<file path="src/rtl/aes_byte_stream_ctrl_if.sv">
// Bundle of the byte-stream handshakes and the AES wrapper bus for aes_byte_stream_ctrl.
// slave = the controller's view; master = the surrounding system's view.
interface aes_byte_stream_ctrl_if #(
  parameter int unsigned CNT_W = 16
);
  logic             in_valid;
  logic             in_ready;
  logic [7:0]       in_data;
  logic             encrypt;
  logic [127:0]     key_in;
  logic             core_start;
  logic             core_encrypt;
  logic [127:0]     core_data;
  logic [127:0]     core_key;
  logic             core_busy;
  logic             core_done;
  logic [127:0]     core_result;
  logic             out_valid;
  logic             out_ready;
  logic [7:0]       out_data;
  logic             timeout_err;
  logic [CNT_W-1:0] blk_count;

  modport slave (
    input  in_valid, in_data, encrypt, key_in,
    input  core_busy, core_done, core_result,
    input  out_ready,
    output in_ready, core_start, core_encrypt, core_data, core_key,
    output out_valid, out_data, timeout_err, blk_count
  );

  modport master (
    output in_valid, in_data, encrypt, key_in,
    output core_busy, core_done, core_result,
    output out_ready,
    input  in_ready, core_start, core_encrypt, core_data, core_key,
    input  out_valid, out_data, timeout_err, blk_count
  );
endinterface

</file>
<file path="src/rtl/aes_byte_stream_ctrl.sv">
// Byte-serial front/back end for a start/done AES wrapper: packs 16 bytes into a block,
// issues it, waits (with timeout) for the result and streams it back out as 16 bytes.
module aes_byte_stream_ctrl #(
  parameter int unsigned TIMEOUT_CYCLES = 8,
  parameter int unsigned CNT_W          = 16
) (
  input  logic                 clk,
  input  logic                 rst,
  aes_byte_stream_ctrl_if.slave bus
);

  localparam int unsigned WAIT_W = (TIMEOUT_CYCLES > 2) ? $clog2(TIMEOUT_CYCLES) : 1;
  localparam logic [WAIT_W-1:0] WAIT_LAST = WAIT_W'(TIMEOUT_CYCLES - 1);

  typedef enum logic [1:0] {
    S_FILL,
    S_ISSUE,
    S_WAIT,
    S_DRAIN
  } state_e;

  state_e            state_q,     state_d;
  logic [3:0]        byte_cnt_q,  byte_cnt_d;
  logic [WAIT_W-1:0] wait_cnt_q,  wait_cnt_d;
  logic [127:0]      data_q,      data_d;
  logic [127:0]      key_q,       key_d;
  logic              enc_q,       enc_d;
  logic [127:0]      shift_q,     shift_d;
  logic [CNT_W-1:0]  blk_q,       blk_d;
  logic              terr_q,      terr_d;

  logic in_ready;
  logic core_start;
  logic out_valid;
  logic core_busy_unused;

  always_ff @(posedge clk or posedge rst) begin
    if (rst) begin
      state_q    <= S_FILL;
      byte_cnt_q <= '0;
      wait_cnt_q <= '0;
      data_q     <= '0;
      key_q      <= '0;
      enc_q      <= 1'b0;
      shift_q    <= '0;
      blk_q      <= '0;
      terr_q     <= 1'b0;
    end else begin
      state_q    <= state_d;
      byte_cnt_q <= byte_cnt_d;
      wait_cnt_q <= wait_cnt_d;
      data_q     <= data_d;
      key_q      <= key_d;
      enc_q      <= enc_d;
      shift_q    <= shift_d;
      blk_q      <= blk_d;
      terr_q     <= terr_d;
    end
  end

  always_comb begin
    state_d    = state_q;
    byte_cnt_d = byte_cnt_q;
    wait_cnt_d = wait_cnt_q;
    data_d     = data_q;
    key_d      = key_q;
    enc_d      = enc_q;
    shift_d    = shift_q;
    blk_d      = blk_q;
    terr_d     = 1'b0;
    in_ready   = 1'b0;
    core_start = 1'b0;
    out_valid  = 1'b0;

    unique case (state_q)
      S_FILL: begin
        in_ready = 1'b1;
        if (bus.in_valid) begin
          // Shifting in from the bottom leaves the first byte in [127:120] after 16 bytes.
          data_d = {data_q[119:0], bus.in_data};
          if (byte_cnt_q == 4'd0) begin
            key_d = bus.key_in;
            enc_d = bus.encrypt;
          end
          if (byte_cnt_q == 4'd15) begin
            byte_cnt_d = '0;
            state_d    = S_ISSUE;
          end else begin
            byte_cnt_d = byte_cnt_q + 4'd1;
          end
        end
      end

      S_ISSUE: begin
        core_start = 1'b1;
        wait_cnt_d = '0;
        state_d    = S_WAIT;
      end

      S_WAIT: begin
        if (bus.core_done) begin
          shift_d = bus.core_result;
          state_d = S_DRAIN;
        end else if (wait_cnt_q == WAIT_LAST) begin
          terr_d  = 1'b1;
          state_d = S_FILL;
        end else begin
          wait_cnt_d = wait_cnt_q + WAIT_W'(1);
        end
      end

      S_DRAIN: begin
        out_valid = 1'b1;
        if (bus.out_ready) begin
          shift_d = {shift_q[119:0], 8'h00};
          if (byte_cnt_q == 4'd15) begin
            byte_cnt_d = '0;
            blk_d      = blk_q + CNT_W'(1);
            state_d    = S_FILL;
          end else begin
            byte_cnt_d = byte_cnt_q + 4'd1;
          end
        end
      end

      default: state_d = S_FILL;
    endcase
  end

  // core_busy is informational only; sequencing relies solely on core_done.
  assign core_busy_unused = bus.core_busy;

  assign bus.in_ready     = in_ready;
  assign bus.core_start   = core_start;
  assign bus.core_encrypt = enc_q;
  assign bus.core_data    = data_q;
  assign bus.core_key     = key_q;
  assign bus.out_valid    = out_valid;
  assign bus.out_data     = shift_q[127:120];
  assign bus.timeout_err  = terr_q;
  assign bus.blk_count    = blk_q;

endmodule

</file>
<file path="src/flat_wrapper.sv">
// flat-port wrapper written by rule: the top's interface ports become plain ports
module aes_byte_stream_ctrl_flat 
#(
  parameter int unsigned TIMEOUT_CYCLES = 8,
  parameter int unsigned CNT_W          = 16
)
  (clk, rst, bus_in_valid, bus_in_data, bus_encrypt, bus_key_in, bus_core_busy, bus_core_done, bus_core_result, bus_out_ready, bus_in_ready, bus_core_start, bus_core_encrypt, bus_core_data, bus_core_key, bus_out_valid, bus_out_data, bus_timeout_err, bus_blk_count);
  aes_byte_stream_ctrl_if #(.CNT_W(CNT_W)) bus_i ();
  input  logic clk;
  input  logic rst;
  input wire logic [$bits(bus_i.in_valid)-1:0] bus_in_valid;
  input wire logic [$bits(bus_i.in_data)-1:0] bus_in_data;
  input wire logic [$bits(bus_i.encrypt)-1:0] bus_encrypt;
  input wire logic [$bits(bus_i.key_in)-1:0] bus_key_in;
  input wire logic [$bits(bus_i.core_busy)-1:0] bus_core_busy;
  input wire logic [$bits(bus_i.core_done)-1:0] bus_core_done;
  input wire logic [$bits(bus_i.core_result)-1:0] bus_core_result;
  input wire logic [$bits(bus_i.out_ready)-1:0] bus_out_ready;
  output wire logic [$bits(bus_i.in_ready)-1:0] bus_in_ready;
  output wire logic [$bits(bus_i.core_start)-1:0] bus_core_start;
  output wire logic [$bits(bus_i.core_encrypt)-1:0] bus_core_encrypt;
  output wire logic [$bits(bus_i.core_data)-1:0] bus_core_data;
  output wire logic [$bits(bus_i.core_key)-1:0] bus_core_key;
  output wire logic [$bits(bus_i.out_valid)-1:0] bus_out_valid;
  output wire logic [$bits(bus_i.out_data)-1:0] bus_out_data;
  output wire logic [$bits(bus_i.timeout_err)-1:0] bus_timeout_err;
  output wire logic [$bits(bus_i.blk_count)-1:0] bus_blk_count;
  assign bus_i.in_valid = bus_in_valid;
  assign bus_i.in_data = bus_in_data;
  assign bus_i.encrypt = bus_encrypt;
  assign bus_i.key_in = bus_key_in;
  assign bus_i.core_busy = bus_core_busy;
  assign bus_i.core_done = bus_core_done;
  assign bus_i.core_result = bus_core_result;
  assign bus_i.out_ready = bus_out_ready;
  assign bus_in_ready = bus_i.in_ready;
  assign bus_core_start = bus_i.core_start;
  assign bus_core_encrypt = bus_i.core_encrypt;
  assign bus_core_data = bus_i.core_data;
  assign bus_core_key = bus_i.core_key;
  assign bus_out_valid = bus_i.out_valid;
  assign bus_out_data = bus_i.out_data;
  assign bus_timeout_err = bus_i.timeout_err;
  assign bus_blk_count = bus_i.blk_count;
  aes_byte_stream_ctrl #(.TIMEOUT_CYCLES(TIMEOUT_CYCLES), .CNT_W(CNT_W)) u_core (.clk(clk), .rst(rst), .bus(bus_i));
endmodule
</file>
<file path="config.mk">
export PLATFORM = asap7
export DESIGN_NAME = aes_byte_stream_ctrl_flat
export DESIGN_NICKNAME = d
export VERILOG_FILES = /design/src/rtl/aes_byte_stream_ctrl_if.sv /design/src/rtl/aes_byte_stream_ctrl.sv /design/src/flat_wrapper.sv
export SDC_FILE = /design/constraint.sdc
export NUM_CORES = 1
export LEC_CHECK = 0
export ABC_AREA = 1
export BUFFER_PORTS_ARGS = -buffer_cell BUFx4_ASAP7_75t_R
export CORE_MARGIN = 1
export CORE_UTILIZATION = 40
export CORNER = TC
export CTS_CLUSTER_SIZE = 20
export DETAILED_ROUTE_END_ITERATION = 16
export PLACE_DENSITY = 0.77
export SETUP_SLACK_MARGIN = 40.0
export SLEW_MARGIN = 30
export SYNTH_ARGS = -nofsm -noshare
export SYNTH_HDL_FRONTEND = slang
export SYNTH_SLANG_ARGS = --single-unit
</file>
<file path="constraint.sdc">
# times in ps, capacitances in fF
create_clock -name clk -period 1495 [get_ports clk]
set_clock_uncertainty 15 [all_clocks]
set_input_delay 373.75 -clock clk [delete_from_list [all_inputs] [get_ports clk]]
set_output_delay 373.75 -clock clk [all_outputs]
set_load 10 [all_outputs]
</file>
* After elaboration in Yosys (flattened, before gate mapping)
Cells that the tools add are included.
Widths: inputs -> output; s select.
** Word-level totals
- Logic and storage cells :: 60
- Output and inout port bits :: 285
- Input port bits :: 271
- Flip-flop bits (word level) :: 411
** Cells by class
- Mux-type cells :: 23
- Add/sub/neg operators :: 3
- Eq/ne operators :: 13
- Reductions and logical operators :: 12
** Operators with widths (number)
- $mux 128 :: 2
- $pmux 128 s2 :: 1
- $add 16x1->16 const B :: 1
- $reduce_and 3->1 :: 5
- $mux 2 :: 6
- $mux 4 :: 3
- $ne 2x2->1 const B :: 5
- $pmux 2 s4 :: 1
- $pmux 4 s2 :: 1
- $mux 1 :: 6
- $mux 3 :: 2
- $pmux 3 s2 :: 1
- $reduce_bool 2->1 :: 3
- $reduce_and 5->1 :: 1
- $add 4x1->4 const B :: 1
- $eq 2x2->1 const B :: 2
- $eq 4x4->1 const B :: 1
- $logic_not 4->1 :: 1
- $ne 2x1->1 const B :: 2
- $add 3x1->3 const B :: 1
- $eq 3x3->1 const B :: 1
- $ne 3x2->1 const B :: 1
- $eq 2x1->1 const B :: 1
- $logic_not 2->1 :: 1
- $reduce_and 2->1 :: 1

* Depth between registers and ports, before layout
Gate-level depths: netlist (run 1).
- Depth in word-level cells :: 4
- Mapped depth :: 10
- Mapped depth without buffers :: 8

* Least setup slack after synthesis (run 1)
Ideal clock, no wire load.
- Path type :: input port to flip-flop
- Start :: input port bus_in_valid
- End :: register u_core.enc_q, in the netlist u_core.bus.core_encrypt
- Library setup time :: 20.4 ps
- Data required time :: 1459.6 ps
- Arrival time :: 530.9 ps
- Setup slack :: 928.7 ps
- Path buffers :: 3
- Cell stages on the path :: 6
- Cell sequence :: AND3x1 > BUFx2 > BUFx2 > BUFx2 > AND3x1 > AO21x1
** Between the ends
- Cells in the longest elaborated chain, start to end :: 1
** Ends and longest elaborated chain
- start: declaration :: RTL line flat_wrapper.sv:11 : input wire logic [$bits(bus_i.in_valid)-1:0] bus_in_valid;
- $reduce_and 3->1 (no source line)
- end signal: assignment :: RTL line aes_byte_stream_ctrl.sv:54 : enc_q <= enc_d;
- end: declaration :: RTL line aes_byte_stream_ctrl.sv:27 : logic enc_q, enc_d;
No other way between the ends.
A chain may end at the register's enable or synchronous reset.

* Worst setup path after layout (run 1)
- Start :: register u_core.state_q[0]
- End :: output port bus_out_valid
** Between the ends
- Cells in the longest elaborated chain, start to end :: 2
** Ends and longest elaborated chain
- start: declaration :: RTL line aes_byte_stream_ctrl.sv:22 : state_e state_q, state_d;
- start signal: assignment :: RTL line aes_byte_stream_ctrl.sv:49 : state_q <= state_d;
- $eq 2x2->1 :: RTL line aes_byte_stream_ctrl.sv:75 : unique case (state_q)
- $mux 1 :: RTL line aes_byte_stream_ctrl.sv:75
- end: declaration :: RTL line flat_wrapper.sv:24 : output wire logic [$bits(bus_i.out_valid)-1:0] bus_out_valid;
No other way between the ends.

==> results of run 1 <==
final timing paths:
path / endpoint / slack [ps] / from / cells past startpoint
min in group asynchronous: u_core.bus.core_key[101] / 271 / rst / 2
worst min-delay path: u_core.bus.blk_count[14] / 44 / u_core.bus.blk_count[14] / 1
worst max register to register: u_core.shift_q[58] / 950 / u_core.state_q[0] / 9
max in group asynchronous: u_core.bus.core_key[51] / 872 / rst / 7
worst min register to register: u_core.bus.blk_count[14] / 44 / u_core.bus.blk_count[14] / 1
worst max-delay path: bus_out_valid / 797 / u_core.state_q[0] / 2
state kept, by name (all words and copies together), names as in the netlist:
name,cells
u_core.bus.core_encrypt,1
u_core.bus.core_data,128
u_core.state_q,2
u_core.wait_cnt_q,3
u_core.byte_cnt_q,4
u_core.bus.timeout_err,1
u_core.bus.core_key,128
u_core.bus.blk_count,16
u_core.shift_q,128
stage by stage:
stage	total power (uW)	util [%]	setup slack (ps)
2_1_floorplan	1470	-	542
3_3_place_gp	1690	50.8	720
3_5_place_dp	1700	50.9	715
4_1_cts	1920	52.1	791
5_1_grt	1990	52.9	780
6_report	1940	52.9	797
cells in the final DEF, fill, tap and decap left out, types with 11 or more instances in the layout:
cell and n:
BUFx4_ASAP7_75t_R 554, DFFASRHQNx1_ASAP7_75t_R 411, INVx1_ASAP7_75t_R 303, TIEHIx1_ASAP7_75t_R 411, NAND2x1_ASAP7_75t_R 19, XOR2x2_ASAP7_75t_R 12
AND3x1_ASAP7_75t_R 140, AO21x1_ASAP7_75t_R 442, NOR2x1_ASAP7_75t_R 375, BUFx16f_ASAP7_75t_R 26, AO21x2_ASAP7_75t_R 60, BUFx24_ASAP7_75t_R 11
kinds of logic after synthesis:
kind of cell,after synthesis
other,1
AOI/OAI and AO/OA,522
buffers and inverters,439
and+or+nand+nor,556
DFF,411
xor gates and xnor gates,14
report_power, final:
group / switching [uW] / internal, uW
clock network: 109 / 108
registers: 92.6 / 509
logic: 707 / 413
total: 909 / 1030
layout make-up:
type | count | area (sq um) | share of cell area, %
tie | 411 | 18.0 | 4.91
sequential | 411 | 156 | 42.6
clock buffer | 27 | 7.61 | 2.08
timing repair buffer | 586 | 64.9 | 17.7
inverter | 308 | 13.7 | 3.75
tap | 243 | 7.09 | 1.94
clock inverter | 2 | 0.452 | 0.123
multi-input combinational | 1092 | 98.6 | 26.9
worst max-delay path, cell delays in order (launching register included):
cell                     delay (ps)
DFFASRHQNx1_ASAP7_75t_R          82
NOR2x1_ASAP7_75t_R               64
BUFx4_ASAP7_75t_R                60
routing by layer:
| metal | up-vias | track usage, % | wire length [microns] |
|---|---|---|---|
| M6 | 0 | 0 | 0 |
| M7 | - | 0 | 0 |
| M3 | 1465 | 19.0 | 3130 |
| M4 | 317 | 4.29 | 1080 |
| M1 | 7442 | - | - |
| M2 | 10900 | 22.1 | 2270 |
| M5 | 0 | 2.66 | 349 |
==> results.yml, run 1 <==
drt:
  drt_pass1_iterations: 4
  totalWireLength_microns: 6820
  remaining_drc_errors: 0
  route.antenna.remaining_nets: 0
  drt_first_iter_violations: 692
  routedWlPerCell_microns: 2.21
  dr_total_vias: 20100
  routed_via_density: 6.53
synth:
  syn-instance-count: 1943
  combinational_family_with_the_most_area_after_synthesis: "simple AND/OR/NAND/NOR gates"
  yosys.area.top_type: "DFFASRHQNx1_ASAP7_75t_R"
  synth-xor-area-share_pct: 0.803
  synth.top_cell.area_share_pct: 55.7
  synth-compound-area-share_pct: 16.9
  seq_area_frac_synth_pct: 55.7
  synth_simple_gate_area_share_pct: 17.6
  ys_top_cells_by_count: "AO21x1_ASAP7_75t_R (442), DFFASRHQNx1_ASAP7_75t_R (411), NOR2x1_ASAP7_75t_R (375), INVx1_ASAP7_75t_R (305), AND3x1_ASAP7_75t_R (140)"
  synth_adder_area_share_pct: 0
  synthFlopType: "DFFASRHQNx1_ASAP7_75t_R"
  synth.cell_area_sq_um: 280
  synth.yosys.warnings: 1
  post-synth-top-count-cell: "AO21x1_ASAP7_75t_R"
  postSynthRegisterBits: 411
  syn_area_per_cell_sq_um: 0.144
  synth_area_leaders: "DFFASRHQNx1_ASAP7_75t_R (56%), AO21x1_ASAP7_75t_R (14%), NOR2x1_ASAP7_75t_R (12%), INVx1_ASAP7_75t_R (4.8%), AND3x1_ASAP7_75t_R (4.4%)"
  async_flop_share_pct: 100
  synth.lib_cells_used.distinct: 29
timing:
  grt_setup_unrepaired: "false"
  setup_viol_count_final: 0
  slew_headroom_pct: 27.7
  timing.final.max_slew_violations: 0
  max_freq_mhz: 1430
  worst_pin_slew_ps: 231
  finalCriticalPeriod_ps: 698
  timing_hold_violations_final: 0
  whs_ps: 43.8
  period_share_pct: 46.7
  finalSetupTns_ps: 0
clocking:
  postCtsResizedCells: 0
  clk_transition_reported_paths_ps: 16
  clock_sinks: 411
  clkLatencyLatePin_ps: 100
  clk_path_buf_depth: 3
  cts_made_buffers: 24
  clock-root-buffer: "BUFx8_ASAP7_75t_R"
  cts.repair_timing.setup_buffer_count: 0
  cts_hold_repair.buffers: 0
  ctsHtreeMaxLevel: 1
  cts_tree: "built"
global_routing:
  grt_overflow: 0
  global_route.usage.total_pct: 9.71
  first_global_vias: 18400
  global_route_wire_length_before_repair_microns: 10200
  grt_start_max_net_pins: 137
place:
  numPlacedInstances: 3036
  portBuffers: 554
  place.gp.congestion: 0.567
  placedInstanceArea_sq_um: 352
  placed_wire_length_estimate_after_detailed_placement_microns: 5040
critical_path:
  timing.critical_path.required_ps: 1106
  worst_setup_path_end_kind: "primary output"
  critPathMaxFanout: 12
  critical_path_class: "reg -> out"
  cp.arrival_ps: 309
  timing.critical_path.from_type: "register"
power_and_ir_drop:
  p_per_area_mw_per_mm2: 5300
  power_leakage_uw: 0.279
  max-vdd-ir-drop_mv: 2.75
cells_and_area:
  area.growth.synth_to_final_pct: 30.9
  final_area_sq_um: 366
  fin_nets: 3105
  filler_instances: 3248
  stdcell_count: 3080
  fraction_of_final_layout_cells_with_drive_strength_greater_than_1_pct: 25.2
  n_antenna_cell: 0
hold_path:
  hold_path_class: "reg -> reg"
floorplanning:
  die_height_microns: 28.4
  ioPinCount: 556
  fp.dieW_microns: 28.4
  core_area_sq_um: 692
  core.rowCount: 97
  initial_core_util_pct: 40.4
  fp.dieArea_sq_um: 809
job:
  max_cap_viols: 0
outcome:
  run_status: "finished clean"
Power figures use the tool's default switching activity.
==> run 2, diff against run 1 <==
--- a/config.mk
+++ b/config.mk
@@ -12,7 +12,7 @@
 export CORNER = TC
 export CTS_CLUSTER_SIZE = 20
 export DETAILED_ROUTE_END_ITERATION = 16
-export PLACE_DENSITY = 0.77
+export PLACE_DENSITY = 0.75
 export SETUP_SLACK_MARGIN = 40.0
 export SLEW_MARGIN = 30
 export SYNTH_ARGS = -nofsm -noshare
==> constraint.sdc (replaced) <==
# times in ps, capacitances in fF
create_clock -name clk -period 680 [get_ports clk]
set_clock_uncertainty 15 [all_clocks]
set_input_delay 170 -clock clk [delete_from_list [all_inputs] [get_ports clk]]
set_output_delay 170 -clock clk [all_outputs]
set_load 10 [all_outputs]
==> run 2 against run 1 <==
  * Critical path depth did not move
  * Worst setup slack got worse by 610 ps
  * Combinational power rose by 120%
  * Die area did not move
  * Critical path type unchanged
  * Via count barely moved
  * Clock power rose by 120%
  * Cell count barely moved
  * Sequential cell count did not move
  * Sequential power rose by 120%
  * Global-route usage rose by 0.14 points
==> results.yml, run 2 (synthesis gave the netlist of run 1 again) <==
clocking:
  postCtsResizedCells: 0
  cts.repair_timing.setup_buffer_count: 0
  clk_transition_reported_paths_ps: 17
  clock_sinks: 411
  cts_hold_repair.buffers: 0
  clk_path_buf_depth: 3
  clkLatencyLatePin_ps: 100
  cts_tree: "built"
  clock-root-buffer: "BUFx8_ASAP7_75t_R"
  ctsHtreeMaxLevel: 1
  cts_made_buffers: 24
timing:
  timing_hold_violations_final: 0
  slew_headroom_pct: 40.5
  timing.final.max_slew_violations: 0
  finalCriticalPeriod_ps: 491
  finalSetupTns_ps: 0
  period_share_pct: 72.3
  setup_viol_count_final: 0
  whs_ps: 43.5
  worst_pin_slew_ps: 190
  max_freq_mhz: 2030
  grt_setup_unrepaired: "false"
power_and_ir_drop:
  p_per_area_mw_per_mm2: 11700
  power.share.sequential_pct: 31.0
  switching_share_pct: 46.8
  totalPowerFinal_uw: 4260
  clock_power_share_pct: 11.3
  pwr-share-comb_pct: 57.7
  power_leakage_uw: 0.278
  intPower_uw: 2270
  max-vdd-ir-drop_mv: 4.54
  net-switching-power_uw: 1990
critical_path:
  cp.arrival_ps: 306
  worst_path_largest_cell_delay_ps: 82
  critical_path_class: "reg -> out"
  timing.critical_path.required_ps: 495
  critical_path.cell_chain: "NOR2x1 -> BUFx4"
  critPathMaxFanout: 12
  crit_path_top_delay_cell: "DFFASRHQNx1_ASAP7_75t_R"
  worst_setup_path_end_kind: "primary output"
  timing.critical_path.from_type: "register"
global_routing:
  grt_util_m4_pct: 4.03
  grt_overflow: 0
  first_global_vias: 18400
  global_route.usage.total_pct: 9.85
  gr-usage-m3_pct: 19.2
  grt_start_max_net_pins: 155
  grt_busiest_layer: "M2"
  global_route_wire_length_before_repair_microns: 10300
  groute.layer.m2.usage_pct: 22.8
cells_and_area:
  area_taken_by_flip_flops_and_latches_sq_um: 156
  area.growth.synth_to_final_pct: 30.5
  most_frequent_cells_in_the_layout: "BUFx4_ASAP7_75t_R (554), AO21x1_ASAP7_75t_R (442), DFFASRHQNx1_ASAP7_75t_R (411), TIEHIx1_ASAP7_75t_R (411), NOR2x1_ASAP7_75t_R (375)"
  multiInputGateArea_sq_um: 98.6
  filler_instances: 3377
  n_antenna_cell: 0
  most_common_cell_after_layout_fill_and_taps_aside: "BUFx4_ASAP7_75t_R"
  fin_nets: 3105
  fraction_of_final_layout_cells_with_drive_strength_greater_than_1_pct: 25.2
floorplanning:
  fp.dieW_microns: 28.4
  die_height_microns: 28.4
  initial_core_util_pct: 40.4
  core_area_sq_um: 692
  core.rowCount: 97
  ioPinCount: 556
  fp.dieArea_sq_um: 809
place:
  place.gp.congestion: 0.581
  portBuffers: 554
  placed_wire_length_estimate_after_detailed_placement_microns: 5090
drt:
  routedWlPerCell_microns: 2.23
  totalWireLength_microns: 6880
  route.antenna.remaining_nets: 0
  dr_total_vias: 20100
  routed_via_density: 6.53
  drt_pass1_iterations: 4
  remaining_drc_errors: 0
  drt_first_iter_violations: 659
job:
  max_cap_viols: 0
outcome:
  run_status: "finished clean"
hold_path:
  hold_path_class: "reg -> reg"
run 2: path summary, 6_finish.rpt:
kind / from / endpoint / slack (ps) / cells after the start
max: u_core.state_q[0] / bus_out_valid / 189 / 2
min: u_core.bus.blk_count[14] / u_core.bus.blk_count[14] / 43 / 1
max reg2reg: u_core.state_q[0] / u_core.shift_q[59] / 189 / 8
min reg2reg: u_core.bus.blk_count[14] / u_core.bus.blk_count[14] / 43 / 1
max in group asynchronous: rst / u_core.bus.core_data[63] / 359 / 4
min in group asynchronous: rst / u_core.bus.core_key[97] / 72 / 2
run 2: layout make-up:
type	count	area share [%]
multi-input combinational	1092	27.0
timing repair buffer	586	17.5
sequential	411	42.7
clock inverter	1	0.0200
clock buffer	30	2.18
inverter	308	3.77
tie	411	4.92
tap	243	1.94
run 2: metal layers:
metal	up-vias	wire length [microns]
M5	2	334
M2	10900	2340
M4	316	1030
M7	-	0
M1	7444	-
M3	1429	3180
M6	0	0
run 2: power groups by stage:
stage	sequential (uW)	combinational, uW	clock, uW
after global placement	1330	2400	0
after global routing	1340	2530	507
after CTS	1320	2420	487
final	1320	2460	480
after detailed placement	1340	2420	0
after floorplan	1320	1910	0
run 2: worst max-delay path: cells and delay by family (launching register included):
| kind | cells | cell delay, ps |
|---|---|---|
| buf+inv | 1 | 60 |
| flops | 1 | 82 |
| simple gates | 1 | 66 |
run 2: per-stage QoR:
step	instance area, sq um	std cells	setup slack (ps)	utilization [%]
global route	365	3082	176	52.8
CTS	361	3072	187	52.1
finish	365	3082	189	52.8
detailed placement	353	3041	193	51.0
global placement	353	3041	196	51.0
floorplan	298	2353	123	-
==> run 3, diff against run 2 <==
==> constraint.sdc (replaced) <==
# times in ps, capacitances in fF
create_clock -name clk -period 460 [get_ports clk]
set_clock_uncertainty 15 [all_clocks]
set_input_delay 115 -clock clk [delete_from_list [all_inputs] [get_ports clk]]
set_output_delay 115 -clock clk [all_outputs]
set_load 10 [all_outputs]
==> run 3 against run 2 <==
  * Total power rose by 49%
  * Sequential share of layout area fell by 0.078 points
  * Design area rose by 0.18%
  * Sequential cell count did not move
  * Die area did not move
  * Worst hold slack got worse by 19 ps
  * Critical path type unchanged
  * Largest cell class unchanged
==> results.yml, run 3 (synthesis gave the netlist of run 1 again) <==
clocking:
  clkLatencyLatePin_ps: 98
  clk_transition_reported_paths_ps: 15
  cts_tree: "built"
  clk_path_buf_depth: 3
  clock-root-buffer: "BUFx8_ASAP7_75t_R"
  clock_sinks: 411
  cts_hold_repair.buffers: 0
  cts_made_buffers: 25
  ctsHtreeMaxLevel: 1
floorplanning:
  fp.dieW_microns: 28.4
  initial_core_util_pct: 40.4
  die_height_microns: 28.4
  core_area_sq_um: 692
  fp.dieArea_sq_um: 809
  core.rowCount: 97
  ioPinCount: 556
power_and_ir_drop:
  p_per_area_mw_per_mm2: 17300
  power_leakage_uw: 0.277
  max-vdd-ir-drop_mv: 8.02
critical_path:
  rr_worst_depth: 6
  cp.arrival_ps: 276
  timing.critical_path.required_ps: 330
  critPathMaxFanout: 8
  timing.reg2reg.setup_slack_ps: 61
  timing.critical_path.from_type: "register"
  worst_setup_path_end_kind: "primary output"
  critical_path_class: "reg -> out"
  worst_path_largest_cell_delay_ps: 76
  crit_path_top_delay_cell: "DFFASRHQNx1_ASAP7_75t_R"
  critical_path.cell_chain: "NOR2x2 -> BUFx3 -> BUFx4"
cells_and_area:
  filler_instances: 3326
  most_frequent_cells_in_the_layout: "BUFx4_ASAP7_75t_R (554), AO21x1_ASAP7_75t_R (442), DFFASRHQNx1_ASAP7_75t_R (411), TIEHIx1_ASAP7_75t_R (411), NOR2x1_ASAP7_75t_R (374)"
  n_antenna_cell: 0
  area.growth.synth_to_final_pct: 30.8
  stdcell_count: 3100
  fraction_of_final_layout_cells_with_drive_strength_greater_than_1_pct: 25.8
  most_common_cell_after_layout_fill_and_taps_aside: "BUFx4_ASAP7_75t_R"
  fin_nets: 3120
  final_area_sq_um: 366
drt:
  m4_wirelength_microns: 1060
  totalWireLength_microns: 7020
  m3_routed_wl_microns: 3240
  route.antenna.remaining_nets: 0
  route.layer.m2.wl_microns: 2370
  routed_via_density: 6.58
  dr_total_vias: 20400
  remaining_drc_errors: 0
  routedWlPerCell_microns: 2.27
  drt_first_iter_violations: 635
  drt_pass1_iterations: 4
global_routing:
  gr-usage-m3_pct: 19.6
  groute.layer.m2.usage_pct: 23.1
  global_route_wire_length_before_repair_microns: 10500
  grt_start_max_net_pins: 193
  grt_util_m4_pct: 4.32
  grt_overflow: 0
  first_global_vias: 18800
  grt_busiest_layer: "M2"
  global_route.usage.total_pct: 10.0
place:
  placedInstanceArea_sq_um: 355
  placed_wire_length_estimate_after_detailed_placement_microns: 5280
  dp_worst_setup_slack_ps: 49.7
  place.gp.congestion: 0.587
  portBuffers: 554
  numPlacedInstances: 3061
timing:
  slew_headroom_pct: 37.1
  timing.final.max_slew_violations: 0
  grt_setup_unrepaired: "false"
  finalSetupTns_ps: 0
  finalCriticalPeriod_ps: 406
  period_share_pct: 88.3
  max_freq_mhz: 2460
  worst_pin_slew_ps: 201
  timing_hold_violations_final: 0
  setup_slack_ps: 53.8
  setup_viol_count_final: 0
  whs_ps: 24.7
outcome:
  run_status: "finished clean"
job:
  max_cap_viols: 0
hold_path:
  hold_path_class: "in -> async"
## run 3: report_power, final
group,switching [uW],total [uW],internal [uW]
registers,300,1950,1650
clock network,362,756,394
logic,2300,3620,1320
total,2970,6330,3360
## run 3: routing by layer
metal  part of all wire (%)  up-vias
M2                       34    11100
M3                       46     1513
M6                        0        0
M7                        0        -
M5                      5.1        0
M1                        -     7477
M4                       15      302
## run 3: what timing repair did
action                                  in CTS  in global routing
setup buffers                                1                  0
resized for setup                            1                  2
endpoints found under the setup margin       1                 34
## run 3: layout make-up
cell class | count | area (sq um) | share of cell area [%]
flip-flops and latches | 411 | 156 | 42.6
multi-input cells | 1092 | 98.7 | 27.0
repair buffers | 600 | 63.3 | 17.3
tie cells | 411 | 18.0 | 4.92
inverters | 308 | 13.8 | 3.76
clock buffers | 34 | 8.68 | 2.37
well taps | 243 | 7.09 | 1.94
clock inverters | 1 | 0.379 | 0.104
## run 3: through the flow
stage | power (uW) | utilization [%]
5_1_grt | 6510 | 52.9
6_report | 6330 | 52.9
3_3_place_gp | 5540 | 51.4
4_1_cts | 6330 | 52.7
2_1_floorplan | 4770 | -
3_5_place_dp | 5570 | 51.4
## run 3: worst paths after layout
kind / end / start
hold reg to reg: u_core.bus.blk_count[14] / u_core.bus.blk_count[14]
setup reg to reg: u_core.bus.core_key[63] / u_core.state_q[0]
min in group clk: u_core.bus.core_data[6] / bus_in_data[6]
hold / removal: u_core.bus.core_key[97] / rst
max in group asynchronous: u_core.bus.core_key[62] / rst
setup / recovery: bus_out_valid / u_core.state_q[1]
## run 3: critical path: cells and delay by family (launching register included)
kind | cells | cell delay [ps]
buffers and inverters | 2 | 71
flip-flops | 1 | 76
AND/OR/NAND/NOR | 1 | 31
